[src/rtl/led_ctrl_pkg.sv]
// Shared types and widths for the LED pattern controller.
package led_ctrl_pkg;
  typedef enum logic [1:0] {OP_SET = 2'd0, OP_BLINK = 2'd1, OP_CHASE = 2'd2, OP_STOP = 2'd3} op_t;
  typedef enum logic [1:0] {ST_IDLE = 2'd0, ST_STATIC = 2'd1, ST_BLINK = 2'd2, ST_CHASE = 2'd3} state_t;
  localparam int CNT_W = 8;
endpackage

[src/rtl/tick_gen.sv]
// Pattern timebase: counts 0..TICK_DIV-1 and flags the wrap cycle.
module tick_gen #(
  parameter int TICK_DIV = 4
) (
  input  logic clk,
  input  logic rst,
  input  logic clr,
  output logic tick
);
  localparam logic [31:0] LAST = 32'(TICK_DIV - 1);

  logic [31:0] cnt_q, cnt_d;

  assign tick = (cnt_q == LAST);

  always_comb begin
    cnt_d = tick ? '0 : cnt_q + 32'd1;
    if (clr) cnt_d = '0;
  end

  always_ff @(posedge clk) begin
    if (rst) cnt_q <= '0;
    else     cnt_q <= cnt_d;
  end
endmodule

[src/rtl/led_pattern_ctrl.sv]
// Command-driven LED pattern scheduler: SET / BLINK / CHASE / STOP over valid/ready,
// with a divided-clock tick stepping the running pattern.
module led_pattern_ctrl
  import led_ctrl_pkg::*;
#(
  parameter int CLK_FREQ = 25_000_000,
  parameter int TICK_HZ  = 4
) (
  input  logic             clk,
  input  logic             rst,
  input  logic             cmd_valid,
  output logic             cmd_ready,
  input  logic [1:0]       cmd_op,
  input  logic [7:0]       cmd_mask,
  input  logic [CNT_W-1:0] cmd_count,
  output logic [7:0]       leds,
  output logic             busy,
  output logic             done
);
  localparam int TICK_DIV = CLK_FREQ / TICK_HZ;

  if (TICK_DIV < 2) begin : g_bad_div
    $error("led_pattern_ctrl: TICK_DIV must be at least 2");
  end

  state_t           state_q, state_d;
  logic [7:0]       leds_q, leds_d;
  logic [7:0]       mask_q, mask_d;
  logic [CNT_W-1:0] cnt_q, cnt_d;
  logic             ready_q, ready_d;
  logic             done_q, done_d;
  logic             accept, tick;
  op_t              op;

  assign op     = op_t'(cmd_op);
  assign accept = cmd_valid && ready_q;

  // An accept restarts the timebase so the first step lands TICK_DIV cycles later.
  tick_gen #(.TICK_DIV(TICK_DIV)) u_tick (
    .clk  (clk),
    .rst  (rst),
    .clr  (accept),
    .tick (tick)
  );

  always_ff @(posedge clk) begin
    if (rst) begin
      state_q <= ST_IDLE;
      leds_q  <= '0;
      mask_q  <= '0;
      cnt_q   <= '0;
      ready_q <= 1'b0;
      done_q  <= 1'b0;
    end else begin
      state_q <= state_d;
      leds_q  <= leds_d;
      mask_q  <= mask_d;
      cnt_q   <= cnt_d;
      ready_q <= ready_d;
      done_q  <= done_d;
    end
  end

  always_comb begin
    state_d = state_q;
    leds_d  = leds_q;
    mask_d  = mask_q;
    cnt_d   = cnt_q;
    ready_d = 1'b1;
    done_d  = 1'b0;
    if (accept) begin
      ready_d = 1'b0;
      case (op)
        OP_SET: begin
          leds_d  = cmd_mask;
          state_d = ST_STATIC;
          done_d  = 1'b1;
        end
        OP_BLINK: begin
          leds_d  = cmd_mask;
          mask_d  = cmd_mask;
          cnt_d   = cmd_count;
          state_d = ST_BLINK;
        end
        OP_CHASE: begin
          leds_d  = cmd_mask;
          cnt_d   = cmd_count;
          state_d = ST_CHASE;
        end
        OP_STOP: begin
          leds_d  = '0;
          cnt_d   = '0;
          state_d = ST_IDLE;
        end
        default: ;
      endcase
    end else if (tick && (state_q == ST_BLINK || state_q == ST_CHASE)) begin
      // A count of 0 means run until preempted, so only 1 terminates.
      if (cnt_q == CNT_W'(1)) begin
        leds_d  = '0;
        cnt_d   = '0;
        state_d = ST_IDLE;
        done_d  = 1'b1;
      end else begin
        if (cnt_q != '0) cnt_d = cnt_q - CNT_W'(1);
        leds_d = (state_q == ST_BLINK) ? (leds_q ^ mask_q) : {leds_q[6:0], leds_q[7]};
      end
    end
  end

  assign leds      = leds_q;
  assign cmd_ready = ready_q;
  assign done      = done_q;
  assign busy      = (state_q == ST_BLINK) || (state_q == ST_CHASE);
endmodule

[config.mk]
export PLATFORM = ihp-sg13g2
export DESIGN_NAME = led_pattern_ctrl
export DESIGN_NICKNAME = d
export VERILOG_FILES = /design/src/rtl/led_ctrl_pkg.sv /design/src/rtl/tick_gen.sv /design/src/rtl/led_pattern_ctrl.sv
export SDC_FILE = /design/constraint.sdc
export NUM_CORES = 1
export LEC_CHECK = 0
export ABC_AREA = 1
export BUFFER_PORTS_ARGS = -buffer_cell sg13g2_buf_2
export CAP_MARGIN = 20
export CORE_MARGIN = 22
export CORE_UTILIZATION = 50
export CTS_CLUSTER_DIAMETER = 200
export DETAILED_ROUTE_END_ITERATION = 12
export HOLD_SLACK_MARGIN = 0.05
export PLACE_DENSITY = 0.69
export SLEW_MARGIN = 20
export SYNTH_ARGS = -nofsm -noshare
export SYNTH_HDL_FRONTEND = slang
export SYNTH_SLANG_ARGS = --single-unit
[constraint.sdc]
create_clock -name clk -period 3.22 [get_ports clk]
set_input_delay 0.644 -clock clk [delete_from_list [all_inputs] [get_ports clk]]
set_output_delay 0.644 -clock clk [all_outputs]
set_load 0.01 [all_outputs]
# --- Word level (Yosys, flattened, before mapping) ---
# Cells that the tools add are included.
word_totals:
  inputBits: 21
  elab_cells: 51
  out_inout_bits: 11
  regBits: 60
op_classes:
  n_addsub: 2
  n_reduce_logical: 14
  bitwise_logic: 1
  muxes: 19
  n_eq_ne: 8
op_table:
  columns: ["operator", "count"]
  rows:
  - ["$mux W8", 8]
  - ["$add A32 B1 Y32 const B", 1]
  - ["$eq A32 B23 Y1 const B", 1]
  - ["$pmux W8 S2", 2]
  - ["$eq A2 B2 Y1 const B", 4]
  - ["$eq A8 B1 Y1 const B", 1]
  - ["$pmux W2 S4", 1]
  - ["$reduce_bool A8 Y1", 1]
  - ["$sub A8 B1 Y8 const B", 1]
  - ["$xor A8 B8 Y8", 1]
  - ["$mux W2", 3]
  - ["$reduce_or A3 Y1", 2]
  - ["$mux W1", 5]
  - ["$reduce_and A2 Y1", 2]
  - ["$reduce_bool A2 Y1", 2]
  - ["$ne A3 B2 Y1 const B", 1]
  - ["$reduce_and A3 Y1", 1]
  - ["$reduce_bool A3 Y1", 1]
  - ["$eq A2 B1 Y1 const B", 1]
  - ["$logic_and A1 B1 Y1", 2]
  - ["$logic_not A2 Y1", 1]
  - ["$reduce_or A2 Y1", 1]
  - ["$logic_or A1 B1 Y1", 1]

# --- Longest topological paths before layout ---
# Gate-level depths: netlist (run 1).
logic_depth:
  word_depth: 5
  mapped_depth: 14
  depth_no_buf: 14

# --- Modules after synthesis ---
# From an unflattened synthesis (run 1), not the netlist that was laid out.
hier_totals:
  hier_cells: 414
  area_unflattened_um2: 5833.2
modules_own_cells:
  columns: ["mod", "area_per_inst_um2", "seq_area_each_um2", "cells_each", "instances"]
  rows:
  - ["led_pattern_ctrl", 3010.0, 1371.7, 224, 1]
  - ["tick_gen", 2823.2, 1567.6, 190, 1]

# --- Worst setup path before layout (run 1) ---
# Ideal clock, no wire load.
synth_path:
  kind: "register to register"
  startpoint: "register u_tick.cnt_q[2]"
  endpoint: "register u_tick.cnt_q[31]"
  path_stages_with_launch: 14
  required_ps: 3101
  n_path_buf: 0
  path_slack_ps: 1158
  t_arrival_ps: 1943
  setup_time_ps: 119
  synth_period_minus_slack_ps: 2062
  cell_sequence: "dfrbpq_1 inv_8 nor3_2 nand4_1 nor3_2 nand4_1 nor3_2 nand4_1 nor3_2 nand4_1 nor3_2 nand3_1 nand2b_2 nor2b_2"
synth_between:
  elab_chain_len: 2
  elab_cells_between_ends: 3
  classes_between: "add/sub (1); eq/ne (1); reduce/logical (1)"
synth_lines:
  columns: ["element", "line_no", "rtl"]
  rows:
  - ["start, declared", "tick_gen.sv:12", "logic [31:0] cnt_q, cnt_d;"]
  - ["start signal, assigned", "tick_gen.sv:23", "else cnt_q <= cnt_d;"]
  - ["branches (longest 2 deep; another with $add A32 B1 Y32)", null, null]
# Parallel ways; which one is timed is not known.
# A chain may end at the register's enable or synchronous reset.

# --- Worst setup path after layout (run 1) ---
# Same ends and word-level chain as after synthesis.

==> results of run 1 <==
[worst max-delay path, cell delays in order (launching register included)]
cell and delay [ns]:
dfrbpq_1 0.24, inv_8 0.04, nor3_2 0.16, nand4_1 0.21, nor3_2 0.15, nand4_1 0.21
nor3_2 0.16, nand4_1 0.21, nor3_2 0.16, nand4_1 0.21, nor3_2 0.19, nand3_1 0.16
nand2b_2 0.05, nor2b_2 0.09
[power breakdown]
group          internal [mW]  switching [mW]
registers               1.04          0.0144
clock network          0.376           0.208
logic                 0.0499          0.0768
total                   1.47           0.299
[layer usage]
| layer | wire [microns] | track usage, % | up-vias |
|---|---|---|---|
| Metal5 | 0 | 0 | - |
| Metal4 | 273 | 0.0211 | 0 |
| Metal3 | 3870 | 9.20 | 46 |
| Metal2 | 4730 | 15.1 | 1114 |
| Metal1 | - | - | 1486 |
[through the flow]
step                setup WS [ns]  total power [mW]  utilization (%)
global placement            0.955              1.19             59.0
finish                      0.869              1.77             62.8
CTS                         0.853              1.78             62.8
global route                0.562              1.84             62.8
detailed placement          0.855              1.19             59.0
floorplan                    1.16              1.15                -
[final cells by class]
| class | count | area share, % |
|---|---|---|
| Clock inverter | 4 | 0.322 |
| Inverter | 58 | 4.85 |
| Clock buffer | 17 | 5.79 |
| Multi-Input combinational cell | 249 | 33.1 |
| Tie cell | 60 | 6.43 |
| Sequential cell | 60 | 43.4 |
| Timing Repair Buffer | 49 | 6.09 |
[sequential cells by signal (all words and copies together) (netlist names)]
signal,cells
cmd_ready,1
state_q,2
u_tick.cnt_q,32
cnt_q,8
done,1
leds,8
mask_q,8
[worst min-delay path by stage]
stage,start,end,slack (ns),cells after the start
floorplan,u_tick.cnt_q[0],u_tick.cnt_q[0],0.26,1
global placement,u_tick.cnt_q[0],u_tick.cnt_q[0],0.27,1
detailed placement,u_tick.cnt_q[0],u_tick.cnt_q[0],0.27,1
CTS,u_tick.cnt_q[0],u_tick.cnt_q[0],0.28,1
global route,u_tick.cnt_q[0],u_tick.cnt_q[0],0.30,1
finish,u_tick.cnt_q[0],u_tick.cnt_q[0],0.28,1
[cells in the final DEF (no fill, tap or decap), types with 2 or more instances in the layout]
cell type  Yosys  final
nor4_1         6      6
o21ai_1       36     36
buf_1         10     18
a21oi_1       28     28
nor2_1        49     49
nor3_2         6      6
tiehi          1     60
nor2b_2        2      2
buf_8          0     16
inv_1         57     61
nand3_1       13     13
nor2b_1        3      3
and2_1         2      2
dfrbpq_1      60     60
a22oi_1       16     16
nand4_1        8      8
nand2_1       39     39
nand2b_1       2      2
xor2_1         3      3
nand2_2        2      2
nor3_1        30     30
buf_2          0     31
[cell families after synthesis]
logic type,after synthesis,share of synthesized area (%)
buffers and inverters,68,7.18
flip-flops,60,52.6
AND/OR/NAND/NOR,165,25.5
other,1,0.130
AO/OA/AOI/OAI,80,13.5
XOR/XNOR,4,1.04
==> Implementation_results.wiki, run 1 <==
{| class="wikitable"
! Metric !! Value
|-
| Outcome || complete, but fails checks
|-
| Violated checks || max-fanout violations
|-
| Count of distinct cell types in the synthesized netlist || 25
|-
| WHS || between 0.2 and 0.3 ns
|-
| Resized cells post-CTS || 0
|-
| Number of antenna violations at the first check in global routing || 0
|-
| Number of max-slew violations in the final report || 0
|-
| Min-delay worst type || reg2reg
|-
| Clock transition at the registers of the reported paths || roughly 0.030 ns
|-
| Total area of multi-input combinational cells || between 2000 and 2500 sq um
|-
| Global-route wire length before repair || around 15,000 microns
|-
| R2r startpoint || u_tick.cnt_q[2]
|-
| Cell at the root of the clock tree || buf_4
|-
| PD cells || between 200 and 300 nW/um^2
|-
| Capturing element type of the critical path || register
|-
| RSZ-0062 raised after global routing || false
|-
| Clock buffer count from CTS || 17
|-
| Dominant register cell in the synthesized netlist || dfrbpq_1
|-
| Htree depth || 4
|-
| Sequential share of the synthesized area || between 50% and 60%
|-
| Synthesis-to-finish area growth || 21.1%
|-
| Register-to-Register Setup Slack || 0.87 ns
|-
| Number of global-route vias before repair || between 2,000 and 3,000
|-
| Cell total after placement || between 400 and 500
|-
| Number of antenna cells inserted || 0
|-
| Post-DP HPWL || roughly 7000 microns
|-
| Start-to-end type of the worst setup path || reg2reg
|-
| Terminus of the critical flop-to-flop path || u_tick.cnt_q[31]
|-
| Max transition margin || 88.5%
|-
| Placement-stage cell area || between 6000 and 7000 sq um
|-
| Via-per-instance ratio || between 5 and 6
|-
| Total Die Area || between 20,000 and 25,000 sq um
|-
| Max capacitance violation total || 0
|-
| Synth warn || 1
|-
| Arrival time of the worst setup path || approximately 2.6 ns
|-
| Maximum number of pins on one net before global-route repair || 17
|-
| Category of the worst setup path launch point || register
|-
| Synthesized flop and latch total || 60
|-
| Post-CTS setup buffer count || 0
|-
| Post-route DRC || 0
|-
| Weighted congestion at the end of routability-driven global placement || roughly 0.5
|-
| Ratio of cells with drive above 1 in the final layout || ~12%
|-
| Overall routing resource usage || 5.91%
|-
| Final setup violation count || 0
|-
| Worst ir drop on vdd || 5720 uV
|-
| Post-Route WL || around 8900 microns
|-
| Clk sink count || 60
|-
| Clock latency on the worst-skew pair || approximately 0.32 ns
|-
| DRC marker count from the first detailed-route iteration || 113
|-
| Count of buffers inserted at the top-level ports || 31
|-
| Total negative setup slack || 0 ns
|-
| Max-fanout violation count || 1
|-
| Synthesized netlist cell count || ~380
|-
| Worst Tran Pin Value || about 0.29 ns
|-
| Final Cycle Share || between 70% and 80%
|-
| Commonest cells in the netlist || dfrbpq_1, inv_1, nor2_1
|-
| Cell Count, Final, Fillers Out || 497
|-
| Largest area contributor in the synthesized netlist || dfrbpq_1
|-
| Maximum buffer depth of the clock tree || 2
|-
| Post-synth top area share || between 50% and 60%
|-
| Tapcells || 0
|-
| Num rows || 27
|-
| Number of hold buffers added after CTS || 0
|-
| Leakage power || around 270 nW
|-
| Die Height || 150 microns
|-
| Via count || approximately 2,600
|-
| Post-Syn Area per Cell || 14.8 sq um
|-
| Maximum operating frequency || 425 MHz
|-
| Synth area leaders || dfrbpq_1, nor2_1, o21ai_1
|-
| Hold violation total from the final report || 0
|-
| Beginning of the critical path || u_tick.cnt_q[2]
|-
| Worst Path Required || ~3.4 ns
|-
| Crit Path Max Fanout || 5
|-
| R2r worst-path depth || 13
|-
| Remaining antenna violation count after routing || 0
|-
| Termination of the worst setup path || u_tick.cnt_q[31]
|-
| Congestion Overflow GR || 0
|-
| Total number of nets in the final design || roughly 520
|-
| Number of detailed-routing iterations run before antenna repair || 4
|-
| Die extent in x || 150 microns
|-
| Post-layout min period || 2.35 ns
|-
| Most instantiated library cell after synthesis || dfrbpq_1
|-
| Fill cell total of the finished layout || about 600
|-
| Clock skew after layout || 0.00278 ns
|-
| Starting density of the core || between 50% and 60%
|-
| TritonCTS clock tree || built
|-
| Average routed wire per standard cell || about 18 microns
|-
| Final Instance Area || just under 7000 sq um
|-
| Area taken by flip-flops and latches || 2940 sq um
|-
| Cell area after synthesis || approximately 5600 sq um
|-
| Number of top-level pins || 32
|-
| Area inside the core boundary || ~11,000 sq um
|}
Power figures use the tool's default switching activity.
==> run 2, diff against run 1 <==
--- a/config.mk
+++ b/config.mk
@@ -13,7 +13,7 @@
 export CTS_CLUSTER_DIAMETER = 200
 export DETAILED_ROUTE_END_ITERATION = 12
 export HOLD_SLACK_MARGIN = 0.05
-export PLACE_DENSITY = 0.69
+export PLACE_DENSITY = 0.72
 export SLEW_MARGIN = 20
 export SYNTH_ARGS = -nofsm -noshare
 export SYNTH_HDL_FRONTEND = slang
==> constraint.sdc (replaced) <==
create_clock -name clk -period 2.1 [get_ports clk]
set_input_delay 0.42 -clock clk [delete_from_list [all_inputs] [get_ports clk]]
set_output_delay 0.42 -clock clk [all_outputs]
set_load 0.01 [all_outputs]
==> run 2 against run 1 <==
Clock skew rose by 0.0013 ns. Largest power group unchanged. Count of clock-buffer cells in the layout did not move. First-iteration DRC count rose by 1.8%. Cell area rose by 1.5%. Routed wire length rose by 3.3%. The run still ends with max-fanout violations unresolved. Sequential share of layout area fell by 0.60 points.
==> Implementation_results.wiki, run 2 (same netlist as run 1, synthesis figures left out) <==
{| class="wikitable"
! Metric !! Value
|-
| Outcome || complete, but fails checks (unchanged)
|-
| Violated checks || max-fanout violations (unchanged)
|-
| Num rows || 27 (unchanged)
|-
| Flip-flop count of the largest register, all copies and words added || 32 (unchanged)
|-
| Maximum operating frequency || 478 MHz (was 425 MHz)
|-
| Most used cell, CP || nor3_2 (unchanged)
|-
| Maximum buffer depth of the clock tree || 2 (unchanged)
|-
| Flop pwr share || 59.7% (about the same)
|-
| Post-layout min period || 2.09 ns (was 2.35 ns)
|-
| Clock latency on the worst-skew pair || 0.33 ns (was 0.32 ns)
|-
| Max capacitance violation total || 0 (unchanged)
|-
| Htree depth || 4 (unchanged)
|-
| Commonest cells after routing, fill and taps aside || inv_1, tiehi, dfrbpq_1, nor2_1, nand2_1 (was inv_1, dfrbpq_1, tiehi, nor2_1, nand2_1)
|-
| Net Switching || 460 uW (was 299 uW)
|-
| Number of antenna violations at the first check in global routing || 0 (unchanged)
|-
| Buffers & Inverters on Critical Path || 3 (was 1)
|-
| Clk sink count || 60 (unchanged)
|-
| Clock buffer count from CTS || 17 (unchanged)
|-
| Number of max-slew violations in the final report || 0 (unchanged)
|-
| Worst ir drop on vdd || 4710 uV (was 5720 uV)
|-
| Leakage power || 272 nW (was 274 nW)
|-
| Post-DP HPWL || 6990 microns (was 6830 microns)
|-
| Start-to-end type of the worst setup path || reg2reg (unchanged)
|-
| Global-route wire length before repair || 14,700 microns (was 15,000 microns)
|-
| Post-Route WL || 9170 microns (was 8880 microns)
|-
| Capturing element type of the critical path || register (unchanged)
|-
| Worst Path Required || 2.30 ns (was 3.42 ns)
|-
| Number of detailed-routing iterations run before antenna repair || 4 (unchanged)
|-
| Placement-stage cell area || 6390 sq um (was 6350 sq um)
|-
| Combinational group share of total power || 7.3% (was 7.2%)
|-
| Power share of the clock group || 33.0% (was 33.1%)
|-
| Remaining antenna violation count after routing || 0 (unchanged)
|-
| Startpoint of the most critical hold path || rst (was u_tick.cnt_q[0])
|-
| Max transition margin || 89.4% (was 88.5%)
|-
| Number of antenna cells inserted || 0 (unchanged)
|-
| Final setup violation count || 0 (unchanged)
|-
| Final core utilization || 63.8% (was 62.8%)
|-
| Clock transition at the registers of the reported paths || 0.03 ns (about the same)
|-
| Min-delay worst type || in2reg (was reg2reg)
|-
| Top Family by Delay on Critical Path || simple AND/OR/NAND/NOR gates (unchanged)
|-
| Count of buffers inserted at the top-level ports || 31 (unchanged)
|-
| R2r startpoint || u_tick.cnt_q[2] (unchanged)
|-
| Starting density of the core || 51.8% (unchanged)
|-
| Crit Path Max Fanout || 5 (unchanged)
|-
| Max-fanout violation count || 1 (unchanged)
|-
| Fill cell total of the finished layout || 585 (was 599)
|-
| Hold violation total from the final report || 0 (unchanged)
|-
| Tapcells || 0 (unchanged)
|-
| Number of global-route vias before repair || 2,664 (was 2,716)
|-
| Synthesis-to-finish area growth || 23.0% (was 21.1%)
|-
| Die extent in x || 150 microns (unchanged)
|-
| Arrival time of the worst setup path || 2.30 ns (was 2.56 ns)
|-
| Post-route DRC || 0 (unchanged)
|-
| Congestion Overflow GR || 0 (unchanged)
|-
| Weighted congestion at the end of routability-driven global placement || 0.487 (was 0.495)
|-
| Via-per-instance ratio || 5.20 (was 5.32)
|-
| Average routed wire per standard cell || 18.0 microns (was 17.9 microns)
|-
| Total Die Area || 22,400 sq um (unchanged)
|-
| Switching part of the total || 17.0% (was 16.9%)
|-
| Clock skew after layout || 0.00411 ns (was 0.00278 ns)
|-
| Largest stage delay on the critical path || 0.22 ns (was 0.24 ns)
|-
| Worst Tran Pin Value || 0.266 ns (was 0.289 ns)
|-
| Ratio of cells with drive above 1 in the final layout || 13.0% (was 12.1%)
|-
| Beginning of the critical path || u_tick.cnt_q[2] (unchanged)
|-
| Final Instance Area || 6870 sq um (was 6770 sq um)
|-
| PD cells || 394 nW/um^2 (was 261 nW/um^2)
|-
| Crit path max-delay cell type || dfrbpq_2 (was dfrbpq_1)
|-
| Category of the worst setup path launch point || register (unchanged)
|-
| RSZ-0062 raised after global routing || true (was false)
|-
| Die Height || 150 microns (unchanged)
|-
| Area inside the core boundary || 10,800 sq um (unchanged)
|-
| Cell at the root of the clock tree || buf_4 (unchanged)
|-
| Total number of nets in the final design || 528 (was 516)
|-
| Sequence of cells on the critical path || inv_8 -> nor3_2 -> nand4_1 -> nor3_2 -> nand4_1 -> nor3_2 -> nand4_1 -> buf_2 -> nor3_2 -> nand4_1 -> buf_2 -> nor3_2 -> nand3_1 -> nand2b_2 -> nor2b_2 (was inv_8 -> nor3_2 -> nand4_1 -> nor3_2 -> nand4_1 -> nor3_2 -> nand4_1 -> nor3_2 -> nand4_1 -> nor3_2 -> nand3_1 -> nand2b_2 -> nor2b_2)
|-
| DRC marker count from the first detailed-route iteration || 115 (was 113)
|-
| Overall routing resource usage || 5.82% (was 5.91%)
|-
| Number of top-level pins || 32 (unchanged)
|-
| Number of hold buffers added after CTS || 0 (unchanged)
|-
| Internal cell power || 2.25 mW (was 1.47 mW)
|-
| Final Cycle Share || 99.6% (was 73.0%)
|-
| TritonCTS clock tree || built (unchanged)
|-
| Via count || 2,646 (unchanged)
|-
| Maximum number of pins on one net before global-route repair || 17 (unchanged)
|-
| Register ranked first by flip-flop count || u_tick.cnt_q (unchanged)
|}
run 2: changes by cell type in the layout (fill, tap and decap cells not counted):
cell      change
inv_2         +1
dfrbpq_1      -2
dfrbpq_2      +2
buf_2         +2
buf_1        +10
nor3_1        -1
nor3_2        +1
inv_1         -1
run 2: metal layers:
layer	GRT usage [%]	routed length, microns	vias to the layer above
Metal5	0	0	-
Metal4	0.0211	125	0
Metal3	8.77	3860	24
Metal2	15.3	5190	1112
Metal1	-	-	1510
run 2: worst paths after layout:
kind	to	slack [ns]	cells past startpoint
hold reg to reg	u_tick.cnt_q[0]	0.27	1
setup / recovery	u_tick.cnt_q[31]	0.009	15
setup reg to reg	u_tick.cnt_q[31]	0.009	15
hold / removal	state_q[0]	0.24	2
run 2: metrics by stage:
step | cells | setup slack (ns) | hold slack, ns | TNS, ns | total power, mW
3_3_place_gp | 481 | 0.112 | 0.268 | 0 | 1.82
3_5_place_dp | 481 | 0.0376 | 0.282 | 0 | 1.82
6_report | 509 | 0.00900 | 0.242 | 0 | 2.71
5_1_grt | 509 | -0.131 | 0.225 | -0.313 | 2.80
2_1_floorplan | 437 | 0.0379 | 0.258 | 0 | 1.76
4_1_cts | 502 | 0.0206 | 0.231 | 0 | 2.73
run 2: layout make-up:
| type | instances | area (sq um) | area share, % |
|---|---|---|---|
| flip-flops and latches | 60 | 2940 | 42.8 |
| tie cells | 60 | 435 | 6.34 |
| clock buffers | 17 | 392 | 5.70 |
| inverters | 58 | 330 | 4.81 |
| clock inverters | 4 | 21.8 | 0.317 |
| multi-input cells | 249 | 2250 | 32.7 |
| repair buffers | 61 | 503 | 7.31 |
run 2: power by group through the flow:
stage | sequential [mW] | combinational, mW | clock [mW]
after floorplan | 1.63 | 0.136 | 0
after global placement | 1.63 | 0.191 | 0
after detailed placement | 1.63 | 0.193 | 0
after CTS | 1.62 | 0.194 | 0.919
after global routing | 1.62 | 0.222 | 0.960
final | 1.62 | 0.197 | 0.896
run 2: timing repair:
action	CTS	global route
endpoints found under the setup margin	0	13
gates resized for setup	0	4
setup buffers	0	7
==> run 3, diff against run 2 <==
--- a/config.mk
+++ b/config.mk
@@ -9,12 +9,13 @@
 export BUFFER_PORTS_ARGS = -buffer_cell sg13g2_buf_2
 export CAP_MARGIN = 20
 export CORE_MARGIN = 22
-export CORE_UTILIZATION = 50
+export CORE_UTILIZATION = 35
 export CTS_CLUSTER_DIAMETER = 200
 export DETAILED_ROUTE_END_ITERATION = 12
 export HOLD_SLACK_MARGIN = 0.05
-export PLACE_DENSITY = 0.72
+export PLACE_DENSITY = 0.53
 export SLEW_MARGIN = 20
 export SYNTH_ARGS = -nofsm -noshare
 export SYNTH_HDL_FRONTEND = slang
+export SYNTH_HIERARCHICAL = 1
 export SYNTH_SLANG_ARGS = --single-unit
==> run 3 against run 2 <==
The flow still finishes with violations (max-fanout violations). Worst hold slack improved by 0.039 ns. Register-to-register slack improved by 0.24 ns. Core utilization is 20 points lower. Maximum frequency up 13%. Routed wire length up 11%. Sequential cell count is the same. Die area increased by 34%. Combinational power grew 2%. Via count rose by 7.5%. Sequential power is essentially flat. Clock power up 2.9%. Largest power group unchanged. Highest routed layer is now Metal5.
==> Implementation_results.wiki, run 3 <==
{| class="wikitable"
! Metric !! Value
|-
| Outcome || complete, but fails checks (unchanged)
|-
| Violated checks || max-fanout violations (unchanged)
|-
| Hold violation total from the final report || 0 (unchanged)
|-
| Clk sink count || 60 (unchanged)
|-
| Flop pwr share || 58.9% (was 59.7%)
|-
| Ratio of cells with drive above 1 in the final layout || 13.0% (about the same)
|-
| WHS || 0.281 ns (was 0.242 ns)
|-
| Average routed wire per standard cell || 19.0 microns (was 18.0 microns)
|-
| Max capacitance violation total || 0 (unchanged)
|-
| Number of detailed-routing iterations run before antenna repair || 4 (unchanged)
|-
| Global-route wire length before repair || 17,100 microns (was 14,700 microns)
|-
| Register-to-Register Setup Slack || 0.24 ns (was 0.009 ns)
|-
| Buffers & Inverters on Critical Path || 0 (was 3)
|-
| Flip-flop count of the largest register, all copies and words added || 32 (unchanged)
|-
| Switching part of the total || 17.9% (was 17.0%)
|-
| Number of antenna cells inserted || 0 (unchanged)
|-
| Total negative setup slack || 0 ns (unchanged)
|-
| Commonest cells in the netlist || inv_1, dfrbpq_1, nand2_1 (was dfrbpq_1, inv_1, nor2_1)
|-
| Via-per-instance ratio || 5.30 (was 5.20)
|-
| Number of top-level pins || 32 (unchanged)
|-
| Capturing element type of the critical path || register (unchanged)
|-
| Clock transition at the registers of the reported paths || 0.03 ns (about the same)
|-
| Most used cell, CP || nor3_2 (unchanged)
|-
| Maximum number of pins on one net before global-route repair || 17 (unchanged)
|-
| Clock buffer count from CTS || 17 (unchanged)
|-
| Starting density of the core || 36.4% (was 51.8%)
|-
| Post-route total power || 2.73 mW (was 2.71 mW)
|-
| Congestion Overflow GR || 0 (unchanged)
|-
| Post-DP HPWL || 7750 microns (was 6990 microns)
|-
| Sequential share of the synthesized area || 50.4% (was 52.6%)
|-
| Maximum operating frequency || 539 MHz (was 478 MHz)
|-
| Synthesized flop and latch total || 60 (unchanged)
|-
| Post-Syn Area per Cell || 14.1 sq um (was 14.8 sq um)
|-
| Worst ir drop on vdd || 3260 uV (was 4710 uV)
|-
| Crit path max-delay cell type || nand3_1 (was dfrbpq_2)
|-
| Post-synth top area share || 50.4% (was 52.6%)
|-
| Final Instance Area || 7020 sq um (was 6870 sq um)
|-
| Net Switching || 488 uW (was 460 uW)
|-
| Final setup violation count || 0 (unchanged)
|-
| Cell total after placement || 514 (was 481)
|-
| Sequence of cells on the critical path || nand2_2 -> nor3_2 -> nand4_1 -> nor3_2 -> nand3_1 -> nor3_2 -> nand3_1 -> nor3_2 -> nand3_1 -> nand2_1 -> nand2_1 -> nor2b_1 (was inv_8 -> nor3_2 -> nand4_1 -> nor3_2 -> nand4_1 -> nor3_2 -> nand4_1 -> buf_2 -> nor3_2 -> nand4_1 -> buf_2 -> nor3_2 -> nand3_1 -> nand2b_2 -> nor2b_2)
|-
| Min-delay worst type || in2reg (unchanged)
|-
| Cell area after synthesis || 5830 sq um (was 5590 sq um)
|-
| Overall routing resource usage || 4.91% (was 5.82%)
|-
| Final Cycle Share || 88.4% (was 99.6%)
|-
| Metal4 WL post-DR || 78 microns (was 125 microns)
|-
| Most instantiated library cell after synthesis || inv_1 (was dfrbpq_1)
|-
| Htree depth || 4 (unchanged)
|-
| Worst Path Required || 2.31 ns (was 2.30 ns)
|-
| Clock latency on the worst-skew pair || 0.33 ns (about the same)
|-
| Total number of nets in the final design || 556 (was 528)
|-
| Power share of the clock group || 33.7% (was 33.0%)
|-
| Cell Count, Final, Fillers Out || 537 (was 509)
|-
| Final core utilization || 43.8% (was 63.8%)
|-
| Start-to-end type of the worst setup path || reg2reg (unchanged)
|-
| Category of the worst setup path launch point || register (unchanged)
|-
| Count of buffers inserted at the top-level ports || 31 (unchanged)
|-
| Total Die Area || 30,000 sq um (was 22,400 sq um)
|-
| Die extent in x || 173 microns (was 150 microns)
|-
| Worst Setup Slack, final || 0.245 ns (was 0.00900 ns)
|-
| Arrival time of the worst setup path || 2.06 ns (was 2.30 ns)
|-
| Num rows || 33 (was 27)
|-
| Count of distinct cell types in the synthesized netlist || 27 (was 25)
|-
| Metal3 wirelength from detailed routing || 4790 microns (was 3860 microns)
|-
| Synthesized netlist cell count || 414 (was 378)
|-
| Commonest cells after routing, fill and taps aside || inv_1, dfrbpq_1, tiehi, nand2_1, nor2_1 (was inv_1, tiehi, dfrbpq_1, nor2_1, nand2_1)
|-
| Remaining antenna violation count after routing || 0 (unchanged)
|-
| Internal cell power || 2.24 mW (was 2.25 mW)
|-
| RSZ-0062 raised after global routing || false (was true)
|-
| Synthesis-to-finish area growth || 20.4% (was 23.0%)
|-
| Most common library cell in the layout ignoring fill and taps || inv_1
|-
| Post-layout min period || 1.86 ns (was 2.09 ns)
|-
| Top Family by Delay on Critical Path || simple AND/OR/NAND/NOR gates (unchanged)
|-
| Number of antenna violations at the first check in global routing || 0 (unchanged)
|-
| Clock skew after layout || 0.00363 ns (was 0.00411 ns)
|-
| Weighted congestion at the end of routability-driven global placement || 0.496 (was 0.487)
|-
| Pre-CTS setup slack || 0.193 ns (was 0.0376 ns)
|-
| Maximum buffer depth of the clock tree || 2 (unchanged)
|-
| Via count || 2,845 (was 2,646)
|-
| Resized cells post-CTS || 0 (unchanged)
|-
| Combinational group share of total power || 7.4% (was 7.3%)
|-
| Area inside the core boundary || 16,000 sq um (was 10,800 sq um)
|-
| Number of hold buffers added after CTS || 0 (unchanged)
|-
| Crit Path Max Fanout || 5 (unchanged)
|-
| Post-route DRC || 0 (unchanged)
|-
| Max transition margin || 90.3% (was 89.4%)
|-
| TritonCTS clock tree || built (unchanged)
|-
| Post-Route WL || 10,200 microns (was 9170 microns)
|-
| Register ranked first by flip-flop count || u_tick/cnt_q (was u_tick.cnt_q)
|-
| Number of max-slew violations in the final report || 0 (unchanged)
|-
| Largest area contributor in the synthesized netlist || dfrbpq_1 (unchanged)
|-
| Worst Tran Pin Value || 0.242 ns (was 0.266 ns)
|-
| DRC marker count from the first detailed-route iteration || 108 (was 115)
|-
| Dominant register cell in the synthesized netlist || dfrbpq_1 (unchanged)
|-
| Placement-stage cell area || 6600 sq um (was 6390 sq um)
|-
| Largest stage delay on the critical path || 0.21 ns (was 0.22 ns)
|-
| Wire length the detailed router placed on Metal2 || 5340 microns (was 5190 microns)
|-
| Max-fanout violation count || 1 (unchanged)
|-
| PD cells || 389 nW/um^2 (was 394 nW/um^2)
|-
| Cell at the root of the clock tree || buf_4 (unchanged)
|-
| Die Height || 173 microns (was 150 microns)
|-
| Tapcells || 0 (unchanged)
|-
| Leakage power || 586 nW (was 272 nW)
|-
| Synth area leaders || dfrbpq_1, nand2_1, a21oi_1 (was dfrbpq_1, nor2_1, o21ai_1)
|-
| Synth warn || 4 (was 1)
|-
| Number of global-route vias before repair || 2,911 (was 2,664)
|}
## run 3: tightest hold or removal path: stages
cell	delay [ns]
buf_2	0.06
nand2_1	0.03
a21oi_1	0.06
## run 3: power groups by stage
| stage | Sequential [mW] | Combinational, mW | Clock, mW |
|---|---|---|---|
| finish | 1.61 | 0.201 | 0.922 |
| detailed placement | 1.62 | 0.201 | 0 |
| global route | 1.61 | 0.233 | 1.00 |
| global placement | 1.62 | 0.199 | 0 |
| CTS | 1.61 | 0.202 | 0.949 |
| floorplan | 1.62 | 0.139 | 0 |
## run 3: cell type report
type | instances | area [sq um]
timing repair buffer | 51 | 426
tie | 60 | 435
multi-input combinational | 278 | 2440
inverter | 67 | 372
clock buffer | 17 | 392
fill | 1018 | 9020
clock inverter | 4 | 21.8
sequential | 60 | 2940
## run 3: final timing paths
check | start | endpoint | cells after the start
max | u_tick/cnt_q[0] | u_tick/cnt_q[31] | 12
max reg2reg | u_tick/cnt_q[0] | u_tick/cnt_q[31] | 12
min reg2reg | u_tick/cnt_q[0] | u_tick/cnt_q[0] | 1
min | cmd_count[7] | cnt_q[7] | 3
## run 3: logic make-up (layout without fill, tap and decap cells)
kind of cell	count (synthesis)	after routing	share of synthesized area (%)
AO/OA/AOI/OAI	79	79	12.5
XOR/XNOR	1	1	0.249
buffers and inverters	74	139	7.59
flip-flops	60	60	50.4
other	2	60	0.249
AND/OR/NAND/NOR	198	198	29.0
## run 3: repair_timing
action / 4_1_cts / 5_1_grt
endpoints found under the hold margin: 0 / 0
setup buffers: 0 / 2
endpoints found under the setup margin: 0 / 1
## run 3: per-layer routing
layer | vias to the layer above | track usage (%) | part of all wire, %
Metal5 | - | 0 | 0.088
Metal4 | 4 | 0 | 0.76
Metal3 | 21 | 8.21 | 47
Metal2 | 1240 | 11.8 | 52
Metal1 | 1580 | - | -
